--- src/rtl/mips_pkg.sv ---
// rtl/mips_pkg.sv - shared opcode, state and control-encoding definitions for the MIPS core
package mips_pkg;

   localparam logic [5:0] OP_RTYPE = 6'b000000;
   localparam logic [5:0] OP_ORI   = 6'b001101;
   localparam logic [5:0] OP_LUI   = 6'b001111;
   localparam logic [5:0] OP_LW    = 6'b100011;
   localparam logic [5:0] OP_SW    = 6'b101011;
   localparam logic [5:0] OP_BEQ   = 6'b000100;
   localparam logic [5:0] OP_J     = 6'b000010;
   localparam logic [5:0] OP_JAL   = 6'b000011;

   localparam logic [5:0] FN_ADDU = 6'b100001;
   localparam logic [5:0] FN_SUBU = 6'b100011;
   localparam logic [5:0] FN_OR   = 6'b100101;
   localparam logic [5:0] FN_SLT  = 6'b101010;

   typedef enum logic [3:0] {
      S_FETCH, S_DCD, S_EXE, S_AWB, S_MADR, S_MRD, S_MWB, S_MWR, S_BR, S_TRAP
   } state_t;

   localparam logic [2:0] ALU_ADD   = 3'b000;
   localparam logic [2:0] ALU_SUB   = 3'b001;
   localparam logic [2:0] ALU_OR    = 3'b010;
   localparam logic [2:0] ALU_SLT   = 3'b011;
   localparam logic [2:0] ALU_PASSB = 3'b100;

   localparam logic [1:0] EXT_ZERO = 2'b00;
   localparam logic [1:0] EXT_SIGN = 2'b01;
   localparam logic [1:0] EXT_HIGH = 2'b10;

   localparam logic [1:0] NPC_PC4 = 2'b00;
   localparam logic [1:0] NPC_BR  = 2'b01;
   localparam logic [1:0] NPC_J   = 2'b10;

   localparam logic [1:0] WD_ALU = 2'b00;
   localparam logic [1:0] WD_DM  = 2'b01;
   localparam logic [1:0] WD_PC  = 2'b10;

   localparam logic [1:0] A3_RT  = 2'b00;
   localparam logic [1:0] A3_RD  = 2'b01;
   localparam logic [1:0] A3_R31 = 2'b10;

   localparam logic [1:0] CAUSE_NONE = 2'b00;
   localparam logic [1:0] CAUSE_ILL  = 2'b01;
   localparam logic [1:0] CAUSE_TMO  = 2'b10;

   function automatic logic is_legal(input logic [5:0] op, input logic [5:0] funct);
      logic ok;
      ok = 1'b0;
      case (op)
         OP_RTYPE: ok = (funct == FN_ADDU) || (funct == FN_SUBU) ||
                        (funct == FN_OR)   || (funct == FN_SLT);
         OP_ORI, OP_LUI, OP_LW, OP_SW, OP_BEQ, OP_J, OP_JAL: ok = 1'b1;
         default: ok = 1'b0;
      endcase
      return ok;
   endfunction

endpackage

--- src/rtl/wait_timer.sv ---
// rtl/wait_timer.sv - memory wait counter; flags a timeout once WAIT_LIMIT idle cycles have elapsed
module wait_timer #(
   parameter int WAIT_LIMIT = 16,
   parameter int WCNT_W     = 5
) (
   input  logic clk,
   input  logic rst,
   input  logic active,
   input  logic rdy,
   output logic timeout
);

   logic [WCNT_W-1:0] cnt;

   // ready in the limit cycle still completes the access
   assign timeout = (WAIT_LIMIT != 0) && active && !rdy &&
                    (cnt == WCNT_W'(WAIT_LIMIT));

   always_ff @(posedge clk or posedge rst) begin
      if (rst)
         cnt <= '0;
      else if (!active || rdy)
         cnt <= '0;
      else if (!timeout)
         cnt <= cnt + 1'b1;
   end

endmodule

--- src/rtl/mc_ctrl.sv ---
// rtl/mc_ctrl.sv - multi-cycle MIPS control FSM with memory handshakes and timeout trap
module mc_ctrl
   import mips_pkg::*;
#(
   parameter int WAIT_LIMIT = 16,
   parameter int WCNT_W     = 5
) (
   input  logic       clk,
   input  logic       rst,
   input  logic [5:0] op,
   input  logic [5:0] funct,
   input  logic       zero,
   input  logic       im_rdy,
   input  logic       dm_rdy,
   output logic       im_req,
   output logic       dm_req,
   output logic       PCWr,
   output logic       IRWr,
   output logic       RFWr,
   output logic       DMWr,
   output logic [1:0] EXTOp,
   output logic [2:0] ALUOp,
   output logic [1:0] NPCOp,
   output logic       BSel,
   output logic [1:0] WDSel,
   output logic [1:0] A3Sel,
   output logic       trap,
   output logic [1:0] cause
);

   state_t     state, next;
   logic [1:0] cause_q;
   logic       wt_active, wt_rdy, tmo;

   assign wt_active = (state == S_FETCH) || (state == S_MRD) || (state == S_MWR);
   assign wt_rdy    = (state == S_FETCH) ? im_rdy : dm_rdy;

   wait_timer #(.WAIT_LIMIT(WAIT_LIMIT), .WCNT_W(WCNT_W)) u_wait_timer (
      .clk     (clk),
      .rst     (rst),
      .active  (wt_active),
      .rdy     (wt_rdy),
      .timeout (tmo)
   );

   always_ff @(posedge clk or posedge rst) begin
      if (rst) begin
         state   <= S_FETCH;
         cause_q <= CAUSE_NONE;
      end else begin
         state <= next;
         if (state != S_TRAP && next == S_TRAP)
            cause_q <= (state == S_DCD) ? CAUSE_ILL : CAUSE_TMO;
      end
   end

   always_comb begin
      next = state;
      case (state)
         S_FETCH: if (im_rdy) next = S_DCD; else if (tmo) next = S_TRAP;
         S_DCD: begin
            if (!is_legal(op, funct))
               next = S_TRAP;
            else if (op == OP_J || op == OP_JAL)
               next = S_FETCH;
            else if (op == OP_BEQ)
               next = S_BR;
            else if (op == OP_LW || op == OP_SW)
               next = S_MADR;
            else
               next = S_EXE;
         end
         S_EXE:   next = S_AWB;
         S_AWB:   next = S_FETCH;
         S_MADR:  next = (op == OP_LW) ? S_MRD : S_MWR;
         S_MRD:   if (dm_rdy) next = S_MWB; else if (tmo) next = S_TRAP;
         S_MWB:   next = S_FETCH;
         S_MWR:   if (dm_rdy) next = S_FETCH; else if (tmo) next = S_TRAP;
         S_BR:    next = S_FETCH;
         S_TRAP:  next = S_TRAP;
         default: next = S_FETCH;
      endcase
   end

   assign trap  = (state == S_TRAP);
   assign cause = cause_q;

   // everything is held low while rst is asserted so an aborted instruction writes nothing
   always_comb begin
      im_req = 1'b0;
      dm_req = 1'b0;
      PCWr   = 1'b0;
      IRWr   = 1'b0;
      RFWr   = 1'b0;
      DMWr   = 1'b0;
      EXTOp  = EXT_ZERO;
      ALUOp  = ALU_ADD;
      NPCOp  = NPC_PC4;
      BSel   = 1'b0;
      WDSel  = WD_ALU;
      A3Sel  = A3_RT;
      if (!rst) begin
         case (state)
            S_FETCH: begin
               im_req = 1'b1;
               IRWr   = im_rdy;
               PCWr   = im_rdy;
            end
            S_DCD: begin
               if (op == OP_J || op == OP_JAL) begin
                  PCWr  = 1'b1;
                  NPCOp = NPC_J;
               end
               if (op == OP_JAL) begin
                  RFWr  = 1'b1;
                  A3Sel = A3_R31;
                  WDSel = WD_PC;
               end
            end
            S_EXE: begin
               if (op == OP_ORI) begin
                  ALUOp = ALU_OR;
                  BSel  = 1'b1;
                  EXTOp = EXT_ZERO;
               end else if (op == OP_LUI) begin
                  ALUOp = ALU_PASSB;
                  BSel  = 1'b1;
                  EXTOp = EXT_HIGH;
               end else begin
                  case (funct)
                     FN_SUBU: ALUOp = ALU_SUB;
                     FN_OR:   ALUOp = ALU_OR;
                     FN_SLT:  ALUOp = ALU_SLT;
                     default: ALUOp = ALU_ADD;
                  endcase
               end
            end
            S_AWB: begin
               RFWr  = 1'b1;
               A3Sel = (op == OP_RTYPE) ? A3_RD : A3_RT;
            end
            S_MADR: begin
               ALUOp = ALU_ADD;
               BSel  = 1'b1;
               EXTOp = EXT_SIGN;
            end
            S_MRD: dm_req = 1'b1;
            S_MWB: begin
               RFWr  = 1'b1;
               WDSel = WD_DM;
            end
            S_MWR: begin
               dm_req = 1'b1;
               DMWr   = !tmo;
            end
            S_BR: begin
               ALUOp = ALU_SUB;
               EXTOp = EXT_SIGN;
               NPCOp = NPC_BR;
               PCWr  = zero;
            end
            default: ;
         endcase
      end
   end

endmodule

--- config.mk ---
export PLATFORM = asap7
export DESIGN_NAME = mc_ctrl
export DESIGN_NICKNAME = d
export VERILOG_FILES = /design/src/rtl/mips_pkg.sv /design/src/rtl/wait_timer.sv /design/src/rtl/mc_ctrl.sv
export SDC_FILE = /design/constraint.sdc
export NUM_CORES = 1
export LEC_CHECK = 0
export ABC_CLOCK_PERIOD_IN_PS = 390
export BUFFER_PORTS_ARGS = -buffer_cell BUFx2_ASAP7_75t_R
export CAP_MARGIN = 20
export CORE_MARGIN = 3
export CORE_UTILIZATION = 52
export CORNER = TC
export DETAILED_ROUTE_END_ITERATION = 8
export HOLD_SLACK_MARGIN = 6.0
export PLACE_DENSITY = 0.84
export SLEW_MARGIN = 40
export SYNTH_ARGS = -nofsm -noshare
export SYNTH_HDL_FRONTEND = slang
export SYNTH_SLANG_ARGS = --single-unit
--- constraint.sdc ---
# times in ps, capacitances in fF
create_clock -name clk -period 390 [get_ports clk]
set_input_delay 78 -clock clk [delete_from_list [all_inputs] [get_ports clk]]
set_output_delay 78 -clock clk [all_outputs]
set_load 1 [all_outputs]
==> results of run 1 <==
==> worst max-delay path: cells and delay by family, from the launching register on <==
family          cells  cell delay [ps]
buf+inv             1               20
flops               1               85
simple gates        4              117
compound gates      1               40
==> through the flow <==
step	utilization	cells	TNS, ps	hold slack (ps)
2_1_floorplan	-	153	0	54.9
3_3_place_gp	0.706	224	0	56.8
3_5_place_dp	0.706	224	0	57.1
4_1_cts	0.722	230	0	56.3
5_1_grt	0.722	230	-0.907	56.7
6_report	0.722	230	0	56.3
==> cell type report <==
type / instances / share of cell area
repair buffers: 41 / 0.148
well taps: 38 / 0.0538
tie cells: 11 / 0.0234
multi-input cells: 102 / 0.510
inverters: 23 / 0.0488
clock buffers: 4 / 0.0142
flip-flops and latches: 11 / 0.202
==> registers in the layout, summed over array words and instances, names as in the netlist <==
name              count
cause                 2
state                 4
u_wait_timer.cnt      5
==> per-layer routing <==
metal	vias up	wire [um]	part of all wire
M5	0	31	0.072
M1	589	-	-
M6	0	0	0
M3	110	192	0.45
M4	28	65	0.15
M2	789	142	0.33
M7	-	0	0
==> power groups by stage <==
stage	Sequential, uW	Clock, uW	Combinational [uW]
after floorplan	36.2	0	70.2
after global routing	37.5	22.7	92.6
after CTS	37.0	21.4	88.2
after global placement	38.1	0	85.5
after detailed placement	38.3	0	86.3
final	37.2	21.4	87.9
==> cells by family after synthesis <==
family          after synthesis  synth area share
compound gates               26             0.179
simple gates                 73             0.436
xor+xnor                      3            0.0295
other cells                   1           0.00269
flops                        11             0.256
buf+inv                      29            0.0967
==> worst paths after layout <==
kind / endpoint / slack [ps] / cells past startpoint
max in group asynchronous: u_wait_timer.cnt[4] / 269 / 3
setup / recovery: DMWr / 8 / 6
hold / removal: cause[0] / 56 / 1
hold reg to reg: cause[0] / 56 / 1
min in group asynchronous: state[1] / 88 / 3
setup reg to reg: state[1] / 134 / 5
==> cells in the final DEF (no fill, tap or decap), types with 6 or more instances in the layout <==
| master | count |
|---|---|
| DFFASRHQNx1 | 11 |
| OR4x1 | 7 |
| AND3x1 | 17 |
| TIEHIx1 | 11 |
| NAND2x1 | 8 |
| INVx1 | 23 |
| AND2x2 | 15 |
| OA21x2 | 6 |
| BUFx2 | 41 |
| NOR2x1 | 6 |
==> load_flow_metrics.sql, run 1 <==
INSERT INTO impl_metrics (metric_group, metric, value, unit) VALUES
('outcome', 'outcome', 'completed', ''),
('clocking', 'number_of_setup_buffers_added_after_cts', '2', ''),
('floorplanning', 'io-pin-count', '38', ''),
('worst_setup_path', 'crit_path_max_fo', '7', ''),
('synth', 'synth_top_flop_cell', 'DFFASRHQNx1', ''),
('pwr', 'power.net_switching', '64.1', 'uW'),
('synth', 'synth_area_leaders', 'DFFASRHQNx1 (26%), AND3x1 (9.1%), AND2x2 (8.1%)', ''),
('drt', 'vias', '1516', ''),
('clocking', 'cts.sink_count', '11', ''),
('placed_design', 'detailedPlacementHpwl', '373', 'um'),
('drt', 'wire_length_per_cell', '1.87', 'um'),
('sta', 'clock_skew', '3.15', 'ps'),
('global_routing', 'grt_first_pass_wirelength', '653', 'um'),
('sta', 'final-max-slew-violation-count', '0', ''),
('sta', 'setup_viol', '0', ''),
('synth', 'number_of_storage_elements_in_the_synthesis_netlist', '11', ''),
('pwr', 'power_leakage', '0.0173', 'uW'),
('worst_setup_path', 'setup.worst_path.class', 'flip-flop to output pin', ''),
('floorplanning', 'floorplan_row_count', '19', ''),
('sta', 'timing.fmax', '2620', 'MHz'),
('synth', 'netlist-cell-type-count', '31', ''),
('global_routing', 'grt_use_total', '0.0369', ''),
('clocking', 'numCtsBuffers', '3', ''),
('global_routing', 'grtUsagem4', '0.0222', ''),
('floorplanning', 'floorplan.initialDensity', '0.571', ''),
('synth', 'post_synth_instance_area', '16.3', 'um^2'),
('clocking', 'hold_buffers', '0', ''),
('placed_design', 'portBuffers', '37', ''),
('pwr', 'report.power.total', '147', 'uW'),
('finish', 'multi_input_comb_area', '10.5', 'um^2'),
('drt', 'ant_nets', '0', ''),
('clocking', 'path_clk_slew', '22', 'ps'),
('finish', 'num-fill-cells', '179', ''),
('drt', 'firstDrtPassIters', '2', ''),
('synth', 'synthMostInstantiatedCell', 'INVx1', ''),
('floorplanning', 'floorplan.die.width', '11.6', 'um'),
('worst_setup_path', 'series_of_cell_instances_along_the_critical_path', 'AND2x2 > AO32x1 > AND3x2 > OR3x1 > NOR2x1 > BUFx2', ''),
('worst_setup_path', 'cpPeakStageDelay', '85', 'ps'),
('placed_design', 'dpl_cell_area', '20.1', 'um^2'),
('clocking', 'max-clock-path-buffers', '2', ''),
('global_routing', 'use_m2', '0.0701', ''),
('global_routing', 'grt_pass1_vias', '1396', ''),
('worst_setup_path', 'crit_start', 'state[2]', ''),
('global_routing', 'grt_use_m3', '0.0695', ''),
('pwr', 'power_density', '7120', 'mW/mm^2'),
('clocking', 'insertion_delay', '40', 'ps'),
('sta', 'timing_hold_violations_final', '0', ''),
('drt', 'drt_wl_total', '430', 'um'),
('synth', 'synth.top_cells.by_count', 'INVx1 (23), AND3x1 (17), AND2x2 (15)', ''),
('pwr', 'clkPwrFrac', '0.146', ''),
('finish', 'postLayoutCellArea', '20.6', 'um^2'),
('synth', 'synthDominantAreaCellType', 'DFFASRHQNx1', ''),
('worst_setup_path', 'crit_slowest_cell', 'DFFASRHQNx1', ''),
('worst_setup_path', 'setup.worst_path.start_class', 'flip-flop', ''),
('global_routing', 'globalRoute.totalOverflow', '0', ''),
('synth', 'avg_synthesized_cell_area', '0.114', 'um^2'),
('finish', 'n_antenna_cell', '0', ''),
('sta', 'worst_pin_slew', '62.5', 'ps'),
('finish', 'layout-area-overhead-vs-synth', '26.5', '%'),
('synth', 'seq_area_frac_synth', '0.256', ''),
('worst_setup_path', 'regToRegStartpoint', 'state[2]', ''),
('sta', 'layout_min_cycle_time', '382', 'ps'),
('sta', 'finalCritPeriodShare', '0.978', ''),
('synth', 'yosysWarnings', '1', ''),
('clocking', 'cts-htree-levels', '1', ''),
('placed_design', 'place_ws', '46.3', 'ps'),
('global_routing', 'grt-busiest-layer', 'M2', ''),
('min_path', 'worstHoldStart', 'cause[0]', ''),
('global_routing', 'maximum_number_of_pins_on_one_net_before_global_route_repair', '15', ''),
('pwr', 'power.share.switching', '0.437', ''),
('sta', 'fin_ws', '8.45', 'ps');
(Power assumes the default switching activity.)
==> inputs of run 2 (changes only) <==
- ABC_CLOCK_PERIOD_IN_PS: 390 -> 359
- CORE_UTILIZATION: 52 -> 53
- SYNTH_HIERARCHICAL: unset -> 1
- SYNTH_MINIMUM_KEEP_SIZE: unset -> 0
- clock period: 390 -> 359 ps (I/O delays scaled with it)
==> run 2 against run 1 <==
Effect of this change: critical path depth is 3 higher; wire length is 20% higher; synthesized area is 6.5% higher; largest cell class unchanged; clock skew is 0.68 ps lower; synthesized cell count is 6.3% higher; global-route usage is 0.47 points higher; clock power is 12% higher; the run now ends with negative setup slack unresolved; first-iteration DRC count is 38% higher; core utilization is 5.4 points higher; power is 62% higher; final cell count is 12% higher.
==> load_flow_metrics.sql, run 2 <==
INSERT INTO impl_metrics (metric_group, metric, value, unit) VALUES
('outcome', 'outcome', 'finished, violations left', ''),
('outcome', 'violations', 'negative setup slack', ''),
('worst_setup_path', 'crit_slowest_cell', 'DFFASRHQNx1', ''),
('drt', 'ant_nets', '0', ''),
('finish', 'layout-area-overhead-vs-synth', '36.9', '%'),
('drt', 'post_drt_via_cell_ratio', '6.62', ''),
('finish', 'layout.cells.most_common_list', 'BUFx2 (40), INVx1 (25), BUFx3 (22)', ''),
('placed_design', 'detailedPlacementHpwl', '403', 'um'),
('clocking', 'path_clk_slew', '22', 'ps'),
('pwr', 'power_density', '10000', 'mW/mm^2'),
('worst_setup_path', 'rrSetupSlack', '-20', 'ps'),
('sta', 'hold-worst-slack', '31.6', 'ps'),
('min_path', 'hold_path_class', 'primary input to async pin', ''),
('synth', 'synth.top_cells.by_count', 'INVx1 (26), DFFASRHQNx1 (11), AND3x1 (10), NOR2x1 (10), OR3x1 (10)', ''),
('sta', 'relSlewSlack', '0.787', ''),
('finish', 'nNetsFinal', '236', ''),
('synth', 'synthDominantAreaCellType', 'DFFASRHQNx1', ''),
('sta', 'final-max-slew-violation-count', '0', ''),
('job', 'drv_cap', '0', ''),
('sta', 'layout_min_cycle_time', '386', 'ps'),
('synth', 'netlist_instances', '152', ''),
('sta', 'timing.fmax', '2590', 'MHz'),
('floorplanning', 'io-pin-count', '38', ''),
('placed_design', 'place_congestion', '0.532', ''),
('sta', 'finalCritPeriodShare', '1.07', ''),
('worst_setup_path', 'crit_reg_reg_endpoint', 'state[0]', ''),
('clocking', 'clockRootBuffer', 'BUFx2', ''),
('global_routing', 'globalRoute.totalOverflow', '0', ''),
('worst_setup_path', 'setup.worst_path.class', 'flip-flop to output pin', ''),
('drt', 'firstDrtPassIters', '4', ''),
('sta', 'fin_ws', '-26.8', 'ps'),
('synth', 'yosysWarnings', '33', ''),
('global_routing', 'grt_pass1_vias', '1522', ''),
('floorplanning', 'floorplan_row_count', '20', ''),
('placed_design', 'portBuffers', '37', ''),
('worst_setup_path', 'setup.worst_path.start_class', 'flip-flop', ''),
('clocking', 'max-clock-path-buffers', '2', ''),
('global_routing', 'maximum_number_of_pins_on_one_net_before_global_route_repair', '15', ''),
('drt', 'first_iter_violations', '55', ''),
('synth', 'synth_top_flop_cell', 'DFFASRHQNx1', ''),
('pwr', 'power_leakage', '0.0211', 'uW'),
('floorplanning', 'design.core.area', '30.6', 'um^2'),
('clocking', 'cts.sink_count', '11', ''),
('synth', 'seq_area_frac_synth', '0.240', ''),
('worst_setup_path', 'cpPeakStageDelay', '72', 'ps'),
('synth', 'synthMostInstantiatedCell', 'INVx1', ''),
('floorplanning', 'die_h', '11.7', 'um'),
('drt', 'drt_drc_violations_left', '0', ''),
('finish', 'max_reg_flops', '5', ''),
('synth', 'avg_synthesized_cell_area', '0.114', 'um^2'),
('drt', 'm2_length', '135', 'um'),
('drt', 'drt_wl_total', '515', 'um'),
('worst_setup_path', 'worst_ep_required_time', '287', 'ps'),
('sta', 'setup_viol', '4', ''),
('finish', 'share_of_cells_above_drive_strength_1', '0.450', ''),
('worst_setup_path', 'timing.critical_path.to_type', 'output pin', ''),
('synth', 'postSynth.asyncResetShare', '1.00', ''),
('drt', 'wire_length_per_cell', '2.00', 'um'),
('clocking', 'numCtsBuffers', '3', ''),
('worst_setup_path', 'series_of_cell_instances_along_the_critical_path', 'NAND2x1 > OR2x6 > AO21x1 > INVx2 > AND2x4 > AND3x4 > OR5x1 > INVx1 > BUFx3', ''),
('synth', 'post_synth_instance_area', '17.4', 'um^2'),
('drt', 'dr_wl_m3', '264', 'um'),
('pwr', 'max_rail_drop_vdd', '8230', 'uV'),
('finish', 'regMostFlops', 'u_wait_timer/cnt', ''),
('floorplanning', 'die_area', '137', 'um^2'),
('sta', 'worst_pin_slew', '68.1', 'ps'),
('clocking', 'tritoncts', 'done', ''),
('clocking', 'hold_buffers', '0', ''),
('synth', 'synth_area_leaders', 'DFFASRHQNx1 (24%), INVx1 (6.6%), AND3x1 (5.0%)', ''),
('floorplanning', 'floorplan.die.width', '11.7', 'um'),
('finish', 'n_antenna_cell', '0', ''),
('worst_setup_path', 'regToRegStartpoint', 'state[1]', ''),
('sta', 'timing_hold_violations_final', '0', ''),
('floorplanning', 'floorplan.initialDensity', '0.567', ''),
('global_routing', 'grt_first_pass_wirelength', '747', 'um'),
('synth', 'netlist-cell-type-count', '36', ''),
('worst_setup_path', 'crit_path_max_fo', '4', ''),
('sta', 'clock_skew', '2.46', 'ps'),
('clocking', 'insertion_delay', '41', 'ps'),
('drt', 'vias', '1709', ''),
('finish', 'final_core_util', '0.776', ''),
('finish', 'layout.cells.most_common', 'BUFx2', ''),
('synth', 'synth.top_cell.area_share', '0.240', ''),
('worst_setup_path', 'reg2reg_depth', '14', ''),
('synth', 'number_of_storage_elements_in_the_synthesis_netlist', '11', ''),
('worst_setup_path', 'critical_path_at', '314', 'ps'),
('clocking', 'cts-htree-levels', '1', ''),
('sta', 'rsz0062_at_grt', 'yes', ''),
('global_routing', 'grt_use_total', '0.0416', ''),
('drt', 'routed-wl-m4', '74', 'um');
run 2: changes by cell type in the layout (fill, tap and decap cells not counted), moves of 3 or more:
| cell | change |
|---|---|
| AND2x2 | -7 |
| AND3x1 | -8 |
| OR3x1 | +7 |
| OA21x2 | -3 |
| NOR2x1 | +3 |
| BUFx6f | +3 |
| BUFx3 | +18 |
run 2: worst max-delay path by stage:
stage | endpoint | slack [ps] | start
3_5_place_dp | state[0] | -4 | state[2]
2_1_floorplan | state[0] | -2 | state[1]
4_1_cts | DMWr | -23 | state[2]
5_1_grt | DMWr | -33 | state[1]
3_3_place_gp | DMWr | 8 | state[2]
6_report | DMWr | -27 | state[1]
run 2: cell families (layout without fill, tap and decap cells):
| group | Yosys count | after routing | synth area share |
|---|---|---|---|
| and+or+nand+nor | 73 | 73 | 0.415 |
| buffers and inverters | 36 | 93 | 0.121 |
| AOI/OAI and AO/OA | 26 | 26 | 0.181 |
| DFF | 11 | 11 | 0.240 |
| xor gates and xnor gates | 4 | 4 | 0.0378 |
| other | 2 | 11 | 0.00504 |
run 2: layout make-up:
cell class	count	area, um^2
multi-input combinational	103	11.3
fill	153	6.87
timing repair buffer	62	5.10
sequential	11	4.17
inverter	27	1.22
tap	40	1.17
tie	11	0.481
clock buffer	4	0.292
run 2: critical path, delay by kind of cell (launching register included):
family | cells | cell delay, ps
AOI/OAI and AO/OA | 1 | 22
and+or+nand+nor | 5 | 141
buffers and inverters | 3 | 37
DFF | 1 | 72
run 2: routing by layer:
metal / global-route usage / share of wire
M2: 0.0720 / 0.26
M3: 0.0873 / 0.51
M4: 0.0195 / 0.14
M5: 0.0238 / 0.080
M6: 0 / 0
M7: 0 / 0
run 2: per-stage QoR:
stage / cells / power, uW / worst slack (ps) / setup TNS [ps] / area, um^2
after floorplan: 161 / 154 / -2.47 / -2.47 / 17.9
after global routing: 258 / 246 / -32.8 / -100 / 23.8
after global placement: 237 / 173 / 8.41 / 0 / 21.6
after CTS: 248 / 216 / -23.0 / -49.0 / 22.7
final: 258 / 238 / -26.8 / -66.8 / 23.8
after detailed placement: 237 / 175 / -3.79 / -3.79 / 21.6
run 2: report_power, final:
part           switching (uW)  internal [uW]  total, uW
Sequential               9.34           34.9       44.2
Clock                    12.6           11.3       23.9
Combinational            84.6           85.0        170
Total                     107            131        238
run 2: what timing repair did:
action                                  in CTS  in global routing
endpoints found under the setup margin       8                  8
resized for setup                            5                  4
setup buffers                                7                 10
pin swaps                                    5                  8
==> inputs of run 3 (changes only) <==
- ABC_CLOCK_PERIOD_IN_PS: 359 -> 325
- CAP_MARGIN: 20 -> 0
- CORE_MARGIN: 3 -> 1.5
- CORE_UTILIZATION: 53 -> 48
- PLACE_DENSITY: 0.84 -> 0.81
- clock period: 359 -> 325 ps (I/O delays scaled with it)
==> run 3 against run 2 <==
Effect of this change: the run still ends with negative setup slack unresolved; clock-buffer cell count unchanged; largest power group unchanged; register-to-register slack lost 27 ps; sequential power increased by 10%; critical endpoint unchanged; clock skew grew 0.066 ps; setup slack worse by 26 ps; critical path depth up 1; first-iteration DRC count shrank 29%; final cell count increased by 3.5%; sequential cell count did not move; die area down 41%.
==> load_flow_metrics.sql, run 3 (same netlist as run 2, synthesis figures left out) <==
INSERT INTO impl_metrics (metric_group, metric, value, unit) VALUES
('outcome', 'outcome', 'finished, violations left', ''),
('outcome', 'violations', 'negative setup slack', ''),
('worst_setup_path', 'timing.critical_path.to_type', 'output pin', ''),
('global_routing', 'grt_use_total', '0.0724', ''),
('placed_design', 'place_congestion', '0.500', ''),
('job', 'drv_cap', '0', ''),
('placed_design', 'dp_cells', '249', ''),
('finish', 'layout-area-overhead-vs-synth', '43.4', '%'),
('finish', 'n_antenna_cell', '0', ''),
('clocking', 'clockRootBuffer', 'BUFx2', ''),
('pwr', 'power_density', '11400', 'mW/mm^2'),
('drt', 'dr_wl_m3', '227', 'um'),
('placed_design', 'portBuffers', '37', ''),
('worst_setup_path', 'setup.worst_path.start_class', 'flip-flop', ''),
('sta', 'relSlewSlack', '0.773', ''),
('clocking', 'max-clock-path-buffers', '2', ''),
('sta', 'layout_min_cycle_time', '377', 'ps'),
('sta', 'finalCritPeriodShare', '1.16', ''),
('floorplanning', 'floorplan.initialDensity', '0.511', ''),
('sta', 'final-max-slew-violation-count', '0', ''),
('finish', 'layout.cells.most_common_list', 'BUFx3 (36), BUFx2 (32), INVx1 (23)', ''),
('drt', 'first_iter_violations', '39', ''),
('drt', 'wire_length_per_cell', '1.72', 'um'),
('floorplanning', 'floorplan_row_count', '21', ''),
('worst_setup_path', 'worst_ep_required_time', '260', 'ps'),
('clocking', 'path_clk_slew', '22', 'ps'),
('clocking', 'hold_buffers', '0', ''),
('placed_design', 'detailedPlacementHpwl', '350', 'um'),
('min_path', 'hold_path_class', 'primary input to async pin', ''),
('sta', 'fin_ws', '-52.4', 'ps'),
('clocking', 'numCtsBuffers', '3', ''),
('floorplanning', 'die_area', '81.2', 'um^2'),
('floorplanning', 'io-pin-count', '38', ''),
('worst_setup_path', 'critical_path_at', '312', 'ps'),
('sta', 'setup_viol', '12', ''),
('worst_setup_path', 'crit_reg_reg_endpoint', 'state[0]', ''),
('placed_design', 'place_ws', '-18.5', 'ps'),
('clocking', 'cts.sink_count', '11', ''),
('global_routing', 'grt_pass1_vias', '1611', ''),
('finish', 'max_reg_flops', '5', ''),
('drt', 'ant_nets', '0', ''),
('finish', 'layout.cells.most_common', 'BUFx3', ''),
('sta', 'worst_pin_slew', '72.8', 'ps'),
('floorplanning', 'design.core.area', '34.0', 'um^2'),
('sta', 'hold-worst-slack', '27.9', 'ps'),
('pwr', 'max_rail_drop_vdd', '3080', 'uV'),
('drt', 'vias', '1692', ''),
('drt', 'm2_length', '159', 'um'),
('global_routing', 'maximum_number_of_pins_on_one_net_before_global_route_repair', '10', ''),
('global_routing', 'grt_first_pass_wirelength', '746', 'um'),
('sta', 'rsz0062_at_grt', 'yes', ''),
('worst_setup_path', 'rrSetupSlack', '-47', 'ps'),
('worst_setup_path', 'reg2reg_depth', '14', ''),
('clocking', 'insertion_delay', '42', 'ps'),
('sta', 'timing_hold_violations_final', '0', ''),
('drt', 'drt_drc_violations_left', '0', ''),
('worst_setup_path', 'regToRegStartpoint', 'state[3]', ''),
('pwr', 'power_leakage', '0.0235', 'uW'),
('finish', 'share_of_cells_above_drive_strength_1', '0.476', ''),
('worst_setup_path', 'setup.worst_path.class', 'flip-flop to output pin', ''),
('floorplanning', 'die_h', '9.01', 'um'),
('finish', 'regMostFlops', 'u_wait_timer/cnt', ''),
('drt', 'post_drt_via_cell_ratio', '6.34', ''),
('drt', 'firstDrtPassIters', '2', ''),
('clocking', 'cts-htree-levels', '1', ''),
('floorplanning', 'floorplan.die.width', '9.01', 'um'),
('sta', 'clock_skew', '2.53', 'ps'),
('finish', 'stdcell_count', '267', ''),
('drt', 'routed-wl-m4', '51', 'um'),
('drt', 'drt_wl_total', '460', 'um'),
('worst_setup_path', 'crit_path_max_fo', '4', ''),
('sta', 'timing.fmax', '2650', 'MHz'),
('clocking', 'tritoncts', 'done', ''),
('global_routing', 'globalRoute.totalOverflow', '0', ''),
('finish', 'nNetsFinal', '243', '');
## run 3: cell types whose count changed in the layout (fill, tap and decap cells not counted), moves of 2 or more
cell    change
INVx3       +2
BUFx3      +14
BUFx2       -8
INVx1       -2
AND2x2      -2
AND2x4      +2
## run 3: layer usage
layer | track usage | share of wire | vias up
M2 | 0.153 | 0.35 | 894
M3 | 0.150 | 0.49 | 121
M6 | 0 | 0 | 0
M1 | - | - | 654
M7 | 0 | 0 | -
M4 | 0.0310 | 0.11 | 23
M5 | 0.0188 | 0.048 | 0
## run 3: area by class of cell
class	instances	area [um^2]
Clock buffer	4	0.423
Fill cell	166	9.10
Inverter	27	1.28
Multi-Input combinational cell	103	11.3
Sequential cell	11	4.17
Tap cell	42	1.22
Tie cell	11	0.481
Timing Repair Buffer	69	5.96
## run 3: what timing repair did
item                       CTS  global route
pin swaps                   11             9
hold endpoints to repair     0             0
setup buffers               14             3
setup endpoints to repair    9            15
gates resized for setup     22             4
## run 3: critical path, stage by stage (launching register included)
cell and delay (ps):
DFFASRHQNx1 71, NAND2x2 14, OR2x2 30, NOR2x1 15, AO21x1 21, INVx2 10, AND2x4 19, AND3x4 23
OR5x1 38, INVx1 11, BUFx3 17
## run 3: how the worst max path moves through the flow
stage	start	end	slack (ps)	cells past startpoint
2_1_floorplan	state[1]	state[0]	-36	12
3_3_place_gp	state[3]	state[0]	-11	12
3_5_place_dp	state[3]	state[0]	-19	12
4_1_cts	state[3]	DMWr	-52	10
5_1_grt	state[2]	DMWr	-63	10
6_report	state[2]	DMWr	-52	10
## run 3: stage by stage
step           TNS (ps)   util  area [um^2]  power (uW)
6_report           -286  0.732         24.9         285
5_1_grt            -398  0.732         24.9         294
4_1_cts            -195  0.728         24.7         283
3_5_place_dp      -29.2  0.663         22.5         215
3_3_place_gp      -14.2  0.663         22.5         212
2_1_floorplan     -47.3      -         17.9         171
## run 3: power by group
| part | leakage [uW] | total [uW] | switching [uW] | internal, uW |
|---|---|---|---|---|
| logic | 0.0213 | 199 | 95.3 | 104 |
| registers | 0.00170 | 48.6 | 10.1 | 38.5 |
| clock network | 0.000512 | 36.8 | 14.6 | 22.3 |
| total | 0.0235 | 285 | 120 | 165 |
